### config.mk
export PLATFORM = asap7
export DESIGN_NAME = mem_port_arbiter_flat
export DESIGN_NICKNAME = d
export VERILOG_FILES = /design/src/rtl/mem_port_arbiter_if.sv /design/src/rtl/mem_port_arbiter.sv /design/src/flat_wrapper.sv
export SDC_FILE = /design/constraint.sdc
export NUM_CORES = 1
export LEC_CHECK = 0
export BUFFER_PORTS_ARGS = -buffer_cell BUFx3_ASAP7_75t_R
export CORE_AREA = 1 1 6.5 6.7
export CORNER = BC
export DETAILED_ROUTE_END_ITERATION = 16
export DIE_AREA = 0 0 7.5 7.7
export PLACE_DENSITY = 0.91
export SLEW_MARGIN = 20
export SYNTH_ARGS = -nofsm -noshare
export SYNTH_HDL_FRONTEND = slang
export SYNTH_SLANG_ARGS = --single-unit
### constraint.sdc
# times in ps, capacitances in fF
create_clock -name clk -period 231 [get_ports clk]
set_input_delay 11.55 -clock clk [delete_from_list [all_inputs] [get_ports clk]]
set_output_delay 11.55 -clock clk [all_outputs]
set_load 0.5 [all_outputs]
### src/rtl/mem_port_arbiter_if.sv
// Bus bundle between a fetch port, a data port and the shared unified memory.
// The slave modport is the arbiter's view; master is the requester/memory side.
interface mem_port_arbiter_if #(
  parameter int ADDR_W = 6,
  parameter int DATA_W = 32
);
  logic              if_req;
  logic [ADDR_W-1:0] if_addr;
  logic              if_gnt;
  logic              if_rvalid;
  logic              d_req;
  logic              d_we;
  logic [2:0]        d_f3;
  logic [ADDR_W-1:0] d_addr;
  logic [DATA_W-1:0] d_wdata;
  logic              d_gnt;
  logic              d_rvalid;
  logic              d_err;
  logic              mem_rd;
  logic              mem_wr;
  logic [2:0]        mem_f3;
  logic [ADDR_W-1:0] mem_addr;
  logic [DATA_W-1:0] mem_wdata;
  logic [DATA_W-1:0] mem_rdata;
  logic              stall;

  modport slave (
    input  if_req, if_addr, d_req, d_we, d_f3, d_addr, d_wdata, mem_rdata,
    output if_gnt, if_rvalid, d_gnt, d_rvalid, d_err,
           mem_rd, mem_wr, mem_f3, mem_addr, mem_wdata, stall
  );

  modport master (
    output if_req, if_addr, d_req, d_we, d_f3, d_addr, d_wdata, mem_rdata,
    input  if_gnt, if_rvalid, d_gnt, d_rvalid, d_err,
           mem_rd, mem_wr, mem_f3, mem_addr, mem_wdata, stall
  );
endinterface

### src/rtl/mem_port_arbiter.sv
// Arbitrates a fetch port and a data port onto one unified memory; data wins
// contention until MAX_D_RUN consecutive wins, then fetch is forced through once.
module mem_port_arbiter #(
  parameter int ADDR_W    = 6,
  parameter int DATA_W    = 32,
  parameter int MAX_D_RUN = 3
) (
  input  logic                clk,
  input  logic                rst,
  mem_port_arbiter_if.slave   bus
);
  localparam int CNT_W = (MAX_D_RUN < 1) ? 1 : $clog2(MAX_D_RUN + 1);
  localparam logic [CNT_W-1:0] RUN_MAX = CNT_W'(MAX_D_RUN);

  typedef enum logic [1:0] {IDLE, RESP_IF, RESP_D} state_t;

  state_t            state_reg, state_next;
  logic [CNT_W-1:0]  run_cnt_reg, run_cnt_next;

  logic              contested, fetch_forced, misaligned;
  logic              if_gnt, d_gnt, d_ok;
  logic              mem_rd, mem_wr;
  logic [2:0]        f3_mux;
  logic [ADDR_W-1:0] addr_mux;
  logic [DATA_W-1:0] wdata_mux;

  // Grants are gated by rst so nothing reaches memory while reset is held.
  always_comb begin
    contested    = bus.if_req & bus.d_req;
    fetch_forced = contested & (run_cnt_reg == RUN_MAX);
    if_gnt       = ~rst & bus.if_req & (~bus.d_req | fetch_forced);
    d_gnt        = ~rst & bus.d_req & ~fetch_forced;
    misaligned   = ((bus.d_f3[1:0] == 2'b01) & bus.d_addr[0]) |
                   ((bus.d_f3[1:0] == 2'b10) & (bus.d_addr[1:0] != 2'b00));
    d_ok         = d_gnt & ~misaligned;
  end

  always_comb begin
    mem_rd    = if_gnt | (d_ok & ~bus.d_we);
    mem_wr    = d_ok & bus.d_we;
    f3_mux    = 3'b000;
    addr_mux  = '0;
    wdata_mux = '0;
    if (if_gnt) begin
      f3_mux   = 3'b010;
      addr_mux = bus.if_addr;
    end else if (d_gnt) begin
      f3_mux    = bus.d_f3;
      addr_mux  = bus.d_addr;
      wdata_mux = bus.d_wdata;
    end
  end

  always_comb begin
    run_cnt_next = '0;
    if (contested & d_gnt)
      run_cnt_next = (run_cnt_reg == RUN_MAX) ? RUN_MAX : run_cnt_reg + CNT_W'(1);
  end

  // State register: owner of the read response arriving next cycle.
  always_ff @(posedge clk) begin
    if (rst) begin
      state_reg   <= IDLE;
      run_cnt_reg <= '0;
    end else begin
      state_reg   <= state_next;
      run_cnt_reg <= run_cnt_next;
    end
  end

  always_comb begin
    state_next = IDLE;
    if (if_gnt)
      state_next = RESP_IF;
    else if (d_ok & ~bus.d_we)
      state_next = RESP_D;
  end

  always_comb begin
    bus.if_rvalid = ~rst & (state_reg == RESP_IF);
    bus.d_rvalid  = ~rst & (state_reg == RESP_D);
  end

  assign bus.if_gnt    = if_gnt;
  assign bus.d_gnt     = d_gnt;
  assign bus.d_err     = d_gnt & misaligned;
  assign bus.mem_rd    = mem_rd;
  assign bus.mem_wr    = mem_wr;
  assign bus.mem_f3    = f3_mux;
  assign bus.mem_addr  = addr_mux;
  assign bus.mem_wdata = wdata_mux;
  assign bus.stall     = (bus.if_req & ~if_gnt) | (bus.d_req & ~d_gnt);
endmodule

### src/flat_wrapper.sv
// flat-port wrapper written by rule: the top's interface ports become plain ports
module mem_port_arbiter_flat 
#(
  parameter int ADDR_W    = 6,
  parameter int DATA_W    = 32,
  parameter int MAX_D_RUN = 3
)
  (clk, rst, bus_if_req, bus_if_addr, bus_d_req, bus_d_we, bus_d_f3, bus_d_addr, bus_d_wdata, bus_mem_rdata, bus_if_gnt, bus_if_rvalid, bus_d_gnt, bus_d_rvalid, bus_d_err, bus_mem_rd, bus_mem_wr, bus_mem_f3, bus_mem_addr, bus_mem_wdata, bus_stall);
  mem_port_arbiter_if #(.ADDR_W(ADDR_W), .DATA_W(DATA_W)) bus_i ();
  input  logic clk;
  input  logic rst;
  input wire logic [$bits(bus_i.if_req)-1:0] bus_if_req;
  input wire logic [$bits(bus_i.if_addr)-1:0] bus_if_addr;
  input wire logic [$bits(bus_i.d_req)-1:0] bus_d_req;
  input wire logic [$bits(bus_i.d_we)-1:0] bus_d_we;
  input wire logic [$bits(bus_i.d_f3)-1:0] bus_d_f3;
  input wire logic [$bits(bus_i.d_addr)-1:0] bus_d_addr;
  input wire logic [$bits(bus_i.d_wdata)-1:0] bus_d_wdata;
  input wire logic [$bits(bus_i.mem_rdata)-1:0] bus_mem_rdata;
  output wire logic [$bits(bus_i.if_gnt)-1:0] bus_if_gnt;
  output wire logic [$bits(bus_i.if_rvalid)-1:0] bus_if_rvalid;
  output wire logic [$bits(bus_i.d_gnt)-1:0] bus_d_gnt;
  output wire logic [$bits(bus_i.d_rvalid)-1:0] bus_d_rvalid;
  output wire logic [$bits(bus_i.d_err)-1:0] bus_d_err;
  output wire logic [$bits(bus_i.mem_rd)-1:0] bus_mem_rd;
  output wire logic [$bits(bus_i.mem_wr)-1:0] bus_mem_wr;
  output wire logic [$bits(bus_i.mem_f3)-1:0] bus_mem_f3;
  output wire logic [$bits(bus_i.mem_addr)-1:0] bus_mem_addr;
  output wire logic [$bits(bus_i.mem_wdata)-1:0] bus_mem_wdata;
  output wire logic [$bits(bus_i.stall)-1:0] bus_stall;
  assign bus_i.if_req = bus_if_req;
  assign bus_i.if_addr = bus_if_addr;
  assign bus_i.d_req = bus_d_req;
  assign bus_i.d_we = bus_d_we;
  assign bus_i.d_f3 = bus_d_f3;
  assign bus_i.d_addr = bus_d_addr;
  assign bus_i.d_wdata = bus_d_wdata;
  assign bus_i.mem_rdata = bus_mem_rdata;
  assign bus_if_gnt = bus_i.if_gnt;
  assign bus_if_rvalid = bus_i.if_rvalid;
  assign bus_d_gnt = bus_i.d_gnt;
  assign bus_d_rvalid = bus_i.d_rvalid;
  assign bus_d_err = bus_i.d_err;
  assign bus_mem_rd = bus_i.mem_rd;
  assign bus_mem_wr = bus_i.mem_wr;
  assign bus_mem_f3 = bus_i.mem_f3;
  assign bus_mem_addr = bus_i.mem_addr;
  assign bus_mem_wdata = bus_i.mem_wdata;
  assign bus_stall = bus_i.stall;
  mem_port_arbiter #(.ADDR_W(ADDR_W), .DATA_W(DATA_W), .MAX_D_RUN(MAX_D_RUN)) u_core (.clk(clk), .rst(rst), .bus(bus_i));
endmodule
# --- Word-level counts from Yosys, hierarchy flattened ---
# Cells that the tools add are included.
totals:
  ff_bits: 4
  inputBits: 84
op_classes:
  add_sub_neg: 1
  n_eq_ne: 5
  mux: 9
  bitwise: 29
  n_reduce_logical: 3
ops:
  columns: ["op", "n"]
  rows:
  - ["two-way mux 32 bit", 2]
  - ["bitwise AND 1 bit", 17]
  - ["two-way mux 6 bit", 2]
  - ["inverter 1 bit", 8]
  - ["== test 2 bit (second input constant)", 3]
  - ["two-way mux 3 bit", 2]
  - ["== test 2 x 1 -> 1 bit (second input constant)", 2]
  - ["two-way mux 2 bit", 2]
  - ["bitwise OR 1 bit", 4]
  - ["OR reduction 2 bit", 2]
  - ["adder 2 x 1 -> 2 bit (second input constant)", 1]
  - ["nonzero test 2 bit", 1]
  - ["two-way mux 1 bit", 1]

# --- Depth between registers and ports, before layout ---
# Gate-level depths: netlist of run 1.
logic_depth:
  depth_word: 8
  mapped_depth: 5
  mapped_depth_nobuf: 3

# --- Least setup slack after synthesis of run 1 ---
# OpenSTA, ideal clock, no wires.
synth_path:
  path_kind: "reg2out"
  start: "register u_core.run_cnt_reg[0]"
  end: "output bus_mem_wdata[10]"
  t_arrival_ps: 137.6
  path_slack_ps: 81.9
  stages_incl_launch_ff: 6
  path_buffers: 2
  path_cell_list: "DFFHQNx1 > OR2x6 > OA211x2 > BUFx6f > BUFx2 > AND2x2"
synth_via:
  elab_chain_len: 6
  elab_cells_between_ends: 8
  classes_between: "1 x eq/ne; 2 x mux; 5 x bitwise"
synth_lines:
  columns: ["element", "line_no", "text"]
  rows:
  - ["start: declaration", "mem_port_arbiter.sv:18", "logic [CNT_W-1:0] run_cnt_reg, run_cnt_next;"]
  - ["start signal: assignment", "mem_port_arbiter.sv:67", "run_cnt_reg <= run_cnt_next;"]
  - ["== test 2 bit *", "mem_port_arbiter.sv:30", "fetch_forced = contested & (run_cnt_reg == RUN_MAX);"]
  - ["bitwise AND 1 bit *", "mem_port_arbiter.sv:30", null]
  - ["inverter 1 bit", "mem_port_arbiter.sv:32", "d_gnt = ~rst & bus.d_req & ~fetch_forced;"]
  - ["bitwise AND 1 bit", "mem_port_arbiter.sv:32", null]
  - ["two-way mux 32 bit", "mem_port_arbiter.sv:47", "end else if (d_gnt) begin"]
  - ["two-way mux 32 bit *", "mem_port_arbiter.sv:44", "if (if_gnt) begin"]
  - ["end: declaration", "flat_wrapper.sv:29", "output wire logic [$bits(bus_i.mem_wdata)-1:0] bus_mem_wdata;"]
# Every way passes the cells marked *; elsewhere a longest branch is shown, timed or not.

# --- Worst setup path after layout of run 1 ---
layout_path:
  start: "register u_core.run_cnt_reg[0]"
  end: "output bus_mem_addr[1]"
layout_via:
  elab_chain_len: 6
  elab_cells_between_ends: 8
  classes_between: "1 x eq/ne; 2 x mux; 5 x bitwise"
layout_lines:
  columns: ["element", "line_no", "text"]
  rows:
  - ["== test 2 bit *", "mem_port_arbiter.sv:30", null]
  - ["bitwise AND 1 bit *", "mem_port_arbiter.sv:30", null]
  - ["inverter 1 bit", "mem_port_arbiter.sv:32", null]
  - ["bitwise AND 1 bit", "mem_port_arbiter.sv:32", null]
  - ["two-way mux 6 bit", "mem_port_arbiter.sv:47", null]
  - ["two-way mux 6 bit *", "mem_port_arbiter.sv:44", null]
  - ["end: declaration", "flat_wrapper.sv:28", "output wire logic [$bits(bus_i.mem_addr)-1:0] bus_mem_addr;"]
# Marks and branches as above.

==> results of run 1 <==
-- power groups by stage --
| stage | Sequential (mW) | Combinational, mW | Clock, mW |
|---|---|---|---|
| 2_1_floorplan | 0.0285 | 0.0268 | 0 |
| 3_3_place_gp | 0.0285 | 0.0758 | 0 |
| 6_report | 0.0280 | 0.0773 | 0.0278 |
| 5_1_grt | 0.0281 | 0.0802 | 0.0291 |
| 4_1_cts | 0.0280 | 0.0775 | 0.0276 |
| 3_5_place_dp | 0.0285 | 0.0771 | 0 |
-- per-layer routing --
layer,up-vias,wire length (um),track usage (%)
M7,-,0,0
M3,113,150,13.9
M6,0,0,0
M5,0,20,2.74
M1,452,-,-
M2,550,148,17.6
M4,34,63,4.45
-- worst max-delay path by stage --
stage | depth (start not counted) | end | startpoint | slack (ps)
after floorplan | 5 | bus_mem_wdata[10] | u_core.run_cnt_reg[0] | 82
after global placement | 4 | bus_mem_addr[3] | u_core.run_cnt_reg[0] | 53
after detailed placement | 4 | bus_mem_addr[5] | u_core.run_cnt_reg[0] | 51
after CTS | 4 | bus_mem_addr[5] | u_core.run_cnt_reg[0] | 24
after global routing | 4 | bus_mem_addr[1] | u_core.run_cnt_reg[0] | 16
final | 4 | bus_mem_addr[1] | u_core.run_cnt_reg[0] | 15
-- timing repair --
item                                    4_1_cts  5_1_grt
hold buffers                                  1        0
setup buffers                                 0        0
endpoints found under the setup margin        0        0
hold endpoints to repair                      1        0
-- cell type report --
cell class	count	area [um2]	share of cell area, %
timing repair buffer	101	8.82	48.7
multi-input combinational	62	6.49	35.8
sequential	4	1.17	6.44
tap	40	1.17	6.44
inverter	5	0.248	1.37
clock buffer	3	0.219	1.21
-- critical path: stages, from the launching register on --
cell	delay, ps
DFFHQNx1	42
OR2x6	24
OA211x2	51
AO22x1	32
BUFx3	13
-- metrics by stage --
stage | instance area (um2) | power [mW] | setup slack (ps) | hold slack [ps] | util, %
after floorplan | 8.37 | 0.0553 | 81.9 | 6.81 | -
after global placement | 17.8 | 0.104 | 53.1 | 25.0 | 60.5
after detailed placement | 17.8 | 0.106 | 50.9 | 24.8 | 60.5
after CTS | 18.1 | 0.133 | 23.6 | 1.08 | 61.5
after global routing | 18.1 | 0.137 | 16.0 | 0.369 | 61.5
final | 18.1 | 0.133 | 15.0 | 0.847 | 61.5
-- Yosys cell counts --
library cell and n:
AND2x2 35, AO22x1 6, AND3x1 4, DFFHQNx1 4
INVx1 4, AND4x1 2, AOI211x1 2, BUFx2 2
BUFx3 2, OA211x2 2, XOR2x2 2, AND4x2 1
AO21x1 1, AO31x2 1, BUFx6f 1, INVx3 1
MAJx2 1, NAND2x1 1, NAND3x1 1, NOR2x1 1
OA21x2 1, OR2x6 1
-- cells by family (layout without fill, tap and decap cells) --
kind of cell / count (synthesis) / after routing
simple gates: 46 / 46
compound gates: 13 / 13
buf+inv: 10 / 109
flops: 4 / 4
xor+xnor: 2 / 2
fa+ha+maj: 1 / 1
==> results.sh, run 1 <==
export IMPL_power_density_nw_per_um2=7350
export IMPL_cp_max_fo=44
export IMPL_crit_path_start_kind="flop"
export IMPL_ctsRootBufferMaster="BUFx2"
export IMPL_fp_row_count=20
export IMPL_power_clock_fraction_pct=20.9
export IMPL_switchingPower_mw=0.0349
export IMPL_synth_comb_area_leader="simple AND/OR/NAND/NOR gates"
export IMPL_worstRegToRegCells=3
export IMPL_globalplace_congestion=0.500
export IMPL_fin_cells=215
export IMPL_drc=0
export IMPL_synthCells=76
export IMPL_tns_ps=0
export IMPL_synthToLayoutAreaGrowth_pct=116
export IMPL_core_area_um2=29.5
export IMPL_setup_viol=0
export IMPL_netlist_area_um2=8.37
export IMPL_clk_latency_ps=25
export IMPL_status="completed"
export IMPL_cts_tree="done"
export IMPL_drv_slew=0
export IMPL_clock_skew_ps=0.460
export IMPL_drv_cap=0
export IMPL_synthXorXnorAreaFrac_pct=3.83
export IMPL_period_minus_slack_ps=216
export IMPL_detail_route_first_pass_iterations=2
export IMPL_nFillCells=150
export IMPL_yosysTopAreaCellShare_pct=36.6
export IMPL_post_cts_resized=0
export IMPL_antennaDiodeCount=0
export IMPL_pwr_share_seq_pct=21.0
export IMPL_synth_area_leaders="AND2x2 (37%), DFFHQNx1 (14%), AO22x1 (9.4%)"
export IMPL_dp_cells=211
export IMPL_r2r_start="u_core.run_cnt_reg[0]"
export IMPL_grt_pass1_vias=1119
export IMPL_max_clock_path_buffers=2
export IMPL_synth_seq_cells=4
export IMPL_endpoint_kind="output port"
export IMPL_vias=1149
export IMPL_io_pins=133
export IMPL_syn_avg_cell_area_um2=0.110
export IMPL_synth_cell_type_count=22
export IMPL_drtAntennaViolNets=0
export IMPL_cp_arrival_ps=204
export IMPL_yosysWarnings=1
export IMPL_grt_max_degree=45
export IMPL_critical_path_class="flop to output port"
export IMPL_yosys_area_top_type="AND2x2"
export IMPL_p_leak_nw=13.4
export IMPL_fin_crit_sh_pct=93.5
export IMPL_dp_hpwl_um=343
export IMPL_dieWidth_um=7.50
export IMPL_hold_path_endpoint="u_core.run_cnt_reg[1]"
export IMPL_dr_first_iter_drc_count=40
export IMPL_layout_common_cells="BUFx3 (100), AND2x2 (35), AO22x1 (6)"
export IMPL_max_freq_ghz=4.63
export IMPL_synth_adder_area_share_pct=1.57
export IMPL_post_drt_wl_per_cell_um=1.78
export IMPL_rsz0062_at_grt="no"
export IMPL_combPwrFrac_pct=58.1
export IMPL_required_ps=219
export IMPL_numPortBuffers=100
export IMPL_final_common_cell="BUFx3"
export IMPL_whs_path_depth=2
export IMPL_syn_num_nets=160
export IMPL_avgViaCountPerCell=5.34
export IMPL_relSlewSlack_pct=65.8
export IMPL_final_hold_violation_count=0
export IMPL_r2r_end="u_core.state_reg[1]"
export IMPL_layout_drive_gt1_share_pct=85.1
export IMPL_cts_buffers=3
export IMPL_internal_power_mw=0.0982
export IMPL_floorplan_initialDensity_pct=28.4
export IMPL_grt_usage_pct=7.88
export IMPL_ir_drop_mv=2.49
export IMPL_hp_class="primary input to flop"
export IMPL_path_clk_slew_ps=7
export IMPL_grt_overflow_total=0
export IMPL_worst_pin_slew_ps=110
export IMPL_hold_start="bus_if_req"
export IMPL_cts_sinks=4
export IMPL_fp_dieH_um=7.70
export IMPL_layout_nets=261
export IMPL_synth_compound_area_share_pct=21.4
export IMPL_wl_um=383
export IMPL_swShare_pct=26.2
export IMPL_cts_max_level=1
export IMPL_ys_seq_area_share_pct=13.9
export IMPL_regToRegSetupSlack_ps=117
export IMPL_synth_simple_area_share_pct=50.7
export IMPL_die_area_um2=57.8
export IMPL_grt_pass1_wl_um=575
Note: power is estimated with default switching activity, not from simulation.
==> run 2: changes to the inputs <==
- ABC_AREA: not set -> 1
- PLACE_DENSITY: 0.91 -> 0.92
==> results.sh, run 2 <==
export IMPL_floorplan_initialDensity_pct=29.5
export IMPL_p_leak_nw=13.7
export IMPL_dr_first_iter_drc_count=1
export IMPL_max_clock_path_buffers=2
export IMPL_worst_pin_slew_ps=42.2
export IMPL_synthCells=88
export IMPL_worstRegToRegCells=4
export IMPL_die_area_um2=57.8
export IMPL_path_clk_slew_ps=7
export IMPL_drv_cap=0
export IMPL_drc=0
export IMPL_dieWidth_um=7.50
export IMPL_antennaDiodeCount=0
export IMPL_nFillCells=170
export IMPL_numPortBuffers=100
export IMPL_cts_tree="done"
export IMPL_synth_most_common_cell="AND2x2"
export IMPL_dp_hpwl_um=301
export IMPL_yosysTopAreaCellShare_pct=35.3
export IMPL_post_drt_wl_per_cell_um=1.40
export IMPL_layout_drive_gt1_share_pct=77.9
export IMPL_ys_top_cells_by_count="AND2x2 (35), INVx1 (12), NAND2x1 (10), OAI21x1 (9), DFFHQNx1 (4)"
export IMPL_wl_um=322
export IMPL_clk_latency_ps=25
export IMPL_power_total_mw=0.135
export IMPL_endpoint_kind="output port"
export IMPL_clock_skew_ps=0.740
export IMPL_async_flop_share_pct=0
export IMPL_globalplace_congestion=0.534
export IMPL_ys_flop_type="DFFHQNx1"
export IMPL_yosysWarnings=1
export IMPL_rsz0062_at_grt="no"
export IMPL_avgViaCountPerCell=4.77
export IMPL_tns_ps=0
export IMPL_post_cts_resized=0
export IMPL_final_util_pct=63.2
export IMPL_cp_max_fo=23
export IMPL_grt_pass1_vias=1215
export IMPL_ir_drop_mv=3.50
export IMPL_cts_sinks=4
export IMPL_fp_dieH_um=7.70
export IMPL_relSlewSlack_pct=86.8
export IMPL_ctsRootBufferMaster="BUFx2"
export IMPL_fin_hold_ws_ps=1.25
export IMPL_synth_area_leaders="AND2x2 (35%), DFFHQNx1 (13%), OAI21x1 (12%)"
export IMPL_synth_seq_cells=4
export IMPL_fin_crit_sh_pct=77.9
export IMPL_max_freq_ghz=5.56
export IMPL_drtAntennaViolNets=0
export IMPL_syn_avg_cell_area_um2=0.0986
export IMPL_cp_arrival_ps=168
export IMPL_layout_nets=276
export IMPL_required_ps=219
export IMPL_multi_input_area_um2=6.47
export IMPL_power_density_nw_per_um2=7260
export IMPL_synthToLayoutAreaGrowth_pct=115
export IMPL_synth_cell_type_count=18
export IMPL_crit_path_start_kind="flop"
export IMPL_drv_slew=0
export IMPL_placed_cell_area_um2=18.3
export IMPL_final_hold_violation_count=0
export IMPL_netlist_area_um2=8.68
export IMPL_hp_class="primary input to flop"
export IMPL_io_pins=133
export IMPL_seqCellArea_um2=1.17
export IMPL_layout_common_cells="BUFx3 (102), AND2x2 (35), INVx1 (12), NAND2x1 (10), OAI21x1 (9)"
export IMPL_ys_seq_area_share_pct=13.4
export IMPL_detail_route_first_pass_iterations=2
export IMPL_fp_row_count=20
export IMPL_grt_usage_pct=7.07
export IMPL_cts_buffers=3
export IMPL_critical_path_class="flop to output port"
export IMPL_vias=1097
export IMPL_grt_pass1_wl_um=527
export IMPL_yosys_area_top_type="AND2x2"
export IMPL_grt_max_degree=24
export IMPL_setup_viol=0
export IMPL_grt_overflow_total=0
export IMPL_syn_num_nets=172
export IMPL_final_common_cell="BUFx3"
export IMPL_period_minus_slack_ps=180
export IMPL_core_area_um2=29.5
export IMPL_final_area_um2=18.6
export IMPL_status="completed"
export IMPL_cts_max_level=1
export IMPL_whs_path_depth=2
## run 2: cells by family (layout without fill, tap and decap cells)
kind of cell / Yosys count / count (layout) / share of synthesized area (%)
adders and majority gates: 1 / 1 / 1.51
and+or+nand+nor: 54 / 54 / 56.8
buffers and inverters: 17 / 119 / 11.9
DFF: 4 / 4 / 13.4
xor gates and xnor gates: 1 / 1 / 1.85
AOI/OAI and AO/OA: 11 / 11 / 14.5
## run 2: metal layers
layer  GRT usage, %  share of wire (%)  vias to the layer above  wire (um)
M1                -                  -                      469          -
M4             5.51                 18                       41         59
M7                0                  0                        -          0
M6                0                  0                        0          0
M3             12.7                 39                      109        127
M5             4.74                9.6                        0         31
M2             12.2                 32                      478        104
## run 2: final timing paths
kind                         startpoint                    end  slack [ps]
setup / recovery  u_core.run_cnt_reg[0]             bus_mem_rd          51
hold / removal                bus_d_req  u_core.run_cnt_reg[0]           1
setup reg to reg  u_core.run_cnt_reg[0]  u_core.run_cnt_reg[1]          90
hold reg to reg   u_core.run_cnt_reg[0]  u_core.run_cnt_reg[0]          49
## run 2: through the flow
step           worst slack [ps]  cells
6_report                   51.1    230
5_1_grt                    42.8    230
4_1_cts                    49.1    230
3_5_place_dp               77.5    226
3_3_place_gp               78.4    226
2_1_floorplan              79.0     88
## run 2: timing repair
item                                   in CTS  in global routing
endpoints found under the hold margin       1                  0
setup buffers                               0                  0
hold buffers                                1                  0
## run 2: power by group
group / switching (mW) / internal (mW) / leakage (nW)
clock: 0.00987 / 0.0171 / 0.130
sequential: 0.000815 / 0.0274 / 0.654
combinational: 0.0264 / 0.0536 / 13.0
total: 0.0371 / 0.0981 / 13.7
## run 2: worst max-delay path, cell delays in order (launching register included)
cell,delay (ps)
DFFHQNx1,46
NOR2x1,13
AOI21x1,9
BUFx3,27
NAND2x1,22
OAI21x1,9
BUFx3,15
## run 2: layout make-up
cell class	count	share of cell area, %
clock buffer	3	1.17
multi-input combinational	67	34.8
inverter	13	3.21
tap	40	6.26
sequential	4	6.26
timing repair buffer	103	48.3
==> run 3: changes to the inputs <==
- CORE_AREA: 1 1 6.5 6.7 -> 1 1 6.8 7
- DIE_AREA: 0 0 7.5 7.7 -> 0 0 7.8 8
- PLACE_DENSITY: 0.92 -> 0.85
- clock period: 231 -> 180 ps (I/O delays scaled with it)
==> results.sh, run 3 (synthesis gave the netlist of run 2 again) <==
export IMPL_status="finished with violations"
export IMPL_violations="setup timing"
export IMPL_wl_m2_um=73
export IMPL_layout_drive_gt1_share_pct=78.8
export IMPL_fin_ws_ps=-5.21
export IMPL_hp_class="primary input to flop"
export IMPL_dieWidth_um=7.80
export IMPL_globalplace_congestion=0.536
export IMPL_grt_usage_pct=6.00
export IMPL_m3_length_um=110
export IMPL_io_pins=133
export IMPL_fp_dieH_um=8
export IMPL_drc=0
export IMPL_dp_hpwl_um=274
export IMPL_switchingPower_mw=0.0481
export IMPL_cts_sinks=4
export IMPL_crit_path_start_kind="flop"
export IMPL_final_common_cell="BUFx3"
export IMPL_floorplan_initialDensity_pct=26.7
export IMPL_grt_pass1_wl_um=485
export IMPL_grt_overflow_total=0
export IMPL_setup_viol=4
export IMPL_combPwrFrac_pct=59.8
export IMPL_antennaDiodeCount=0
export IMPL_rsz0062_at_grt="no"
export IMPL_drv_cap=0
export IMPL_final_hold_violation_count=0
export IMPL_fin_crit_sh_pct=103
export IMPL_ctsRootBufferMaster="BUFx2"
export IMPL_drtAntennaViolNets=0
export IMPL_wl_um=303
export IMPL_top_layer="M5"
export IMPL_synthToLayoutAreaGrowth_pct=120
export IMPL_max_clock_path_buffers=2
export IMPL_numPortBuffers=100
export IMPL_die_area_um2=62.4
export IMPL_grt_max_degree=47
export IMPL_internal_power_mw=0.128
export IMPL_endpoint_kind="output port"
export IMPL_avgViaCountPerCell=4.74
export IMPL_clock_skew_ps=0.345
export IMPL_fp_row_count=21
export IMPL_layout_nets=279
export IMPL_nFillCells=185
export IMPL_drv_slew=0
export IMPL_p_leak_nw=14.2
export IMPL_period_minus_slack_ps=185
export IMPL_path_clk_slew_ps=7
export IMPL_fin_hold_ws_ps=5.17
export IMPL_dr_first_iter_drc_count=10
export IMPL_wl_m4_um=79
export IMPL_cts_buffers=3
export IMPL_cts_max_level=1
export IMPL_max_freq_ghz=5.40
export IMPL_post_drt_wl_per_cell_um=1.29
export IMPL_swShare_pct=27.3
export IMPL_power_clock_fraction_pct=19.7
export IMPL_core_area_um2=32.5
export IMPL_critical_path_class="flop to output port"
export IMPL_layout_common_cells="BUFx3 (102), AND2x2 (35), INVx1 (12), NAND2x1 (9), OAI21x1 (9)"
export IMPL_detail_route_first_pass_iterations=2
export IMPL_vias=1114
export IMPL_required_ps=171
export IMPL_relSlewSlack_pct=79.7
export IMPL_worst_pin_slew_ps=65.1
export IMPL_cts_tree="done"
export IMPL_cp_max_fo=46
export IMPL_pwr_share_seq_pct=20.5
export IMPL_clk_latency_ps=25
export IMPL_cp_arrival_ps=176
export IMPL_ir_drop_mv=5.28
export IMPL_power_density_nw_per_um2=9240
export IMPL_place_ws_ps=30.8
export IMPL_grt_pass1_vias=1159
## run 3: critical path, stage by stage, from the launching register on
cell      delay [ps]
DFFHQNx1          44
NOR2x1            14
AOI21x1           10
BUFx8             24
AND3x2            28
BUFx3             12
## run 3: area by class of cell
class                   count  area, um2  area share, %
inverters                  13      0.598           3.14
clock buffers               3      0.219           1.15
well taps                  42       1.22           6.43
repair buffers            106       9.32           48.9
multi-input cells          67       6.53           34.3
flip-flops and latches      4       1.17           6.12
## run 3: worst paths after layout
| kind | from | end | slack, ps | depth (start not counted) |
|---|---|---|---|---|
| setup / recovery | u_core.run_cnt_reg[0] | bus_mem_wr | -5 | 5 |
| hold / removal | bus_d_we | u_core.state_reg[1] | 5 | 3 |
| setup reg to reg | u_core.run_cnt_reg[0] | u_core.run_cnt_reg[1] | 28 | 4 |
| hold reg to reg | u_core.run_cnt_reg[1] | u_core.run_cnt_reg[1] | 50 | 2 |
## run 3: stage by stage
| step | utilization, % | instance area, um2 | power (mW) | cells | setup TNS (ps) |
|---|---|---|---|---|---|
| 2_1_floorplan | - | 8.68 | 0.0753 | 88 | 0 |
| 3_3_place_gp | 56.6 | 18.4 | 0.139 | 227 | 0 |
| 3_5_place_dp | 56.6 | 18.4 | 0.140 | 227 | 0 |
| 4_1_cts | 57.9 | 18.8 | 0.176 | 233 | 0 |
| 5_1_grt | 58.7 | 19.1 | 0.182 | 235 | 0 |
| 6_report | 58.7 | 19.1 | 0.176 | 235 | -18.3 |
## run 3: metal layers
metal | track usage (%) | up-vias
M3 | 9.61 | 120
M6 | 0 | 0
M4 | 8.13 | 51
M1 | - | 475
M7 | 0 | -
M2 | 8.29 | 468
M5 | 4.64 | 0
## run 3: power groups by stage
stage	Combinational [mW]	Sequential (mW)	Clock, mW
floorplan	0.0385	0.0367	0
global placement	0.102	0.0368	0
detailed placement	0.103	0.0368	0
CTS	0.104	0.0362	0.0354
global route	0.110	0.0361	0.0366
finish	0.105	0.0361	0.0347
## run 3: what timing repair did
action / CTS / global route
resized for setup: 0 / 2
setup buffers: 0 / 2
endpoints found under the hold margin: 3 / 0
endpoints found under the setup margin: 0 / 3
hold buffers: 3 / 0
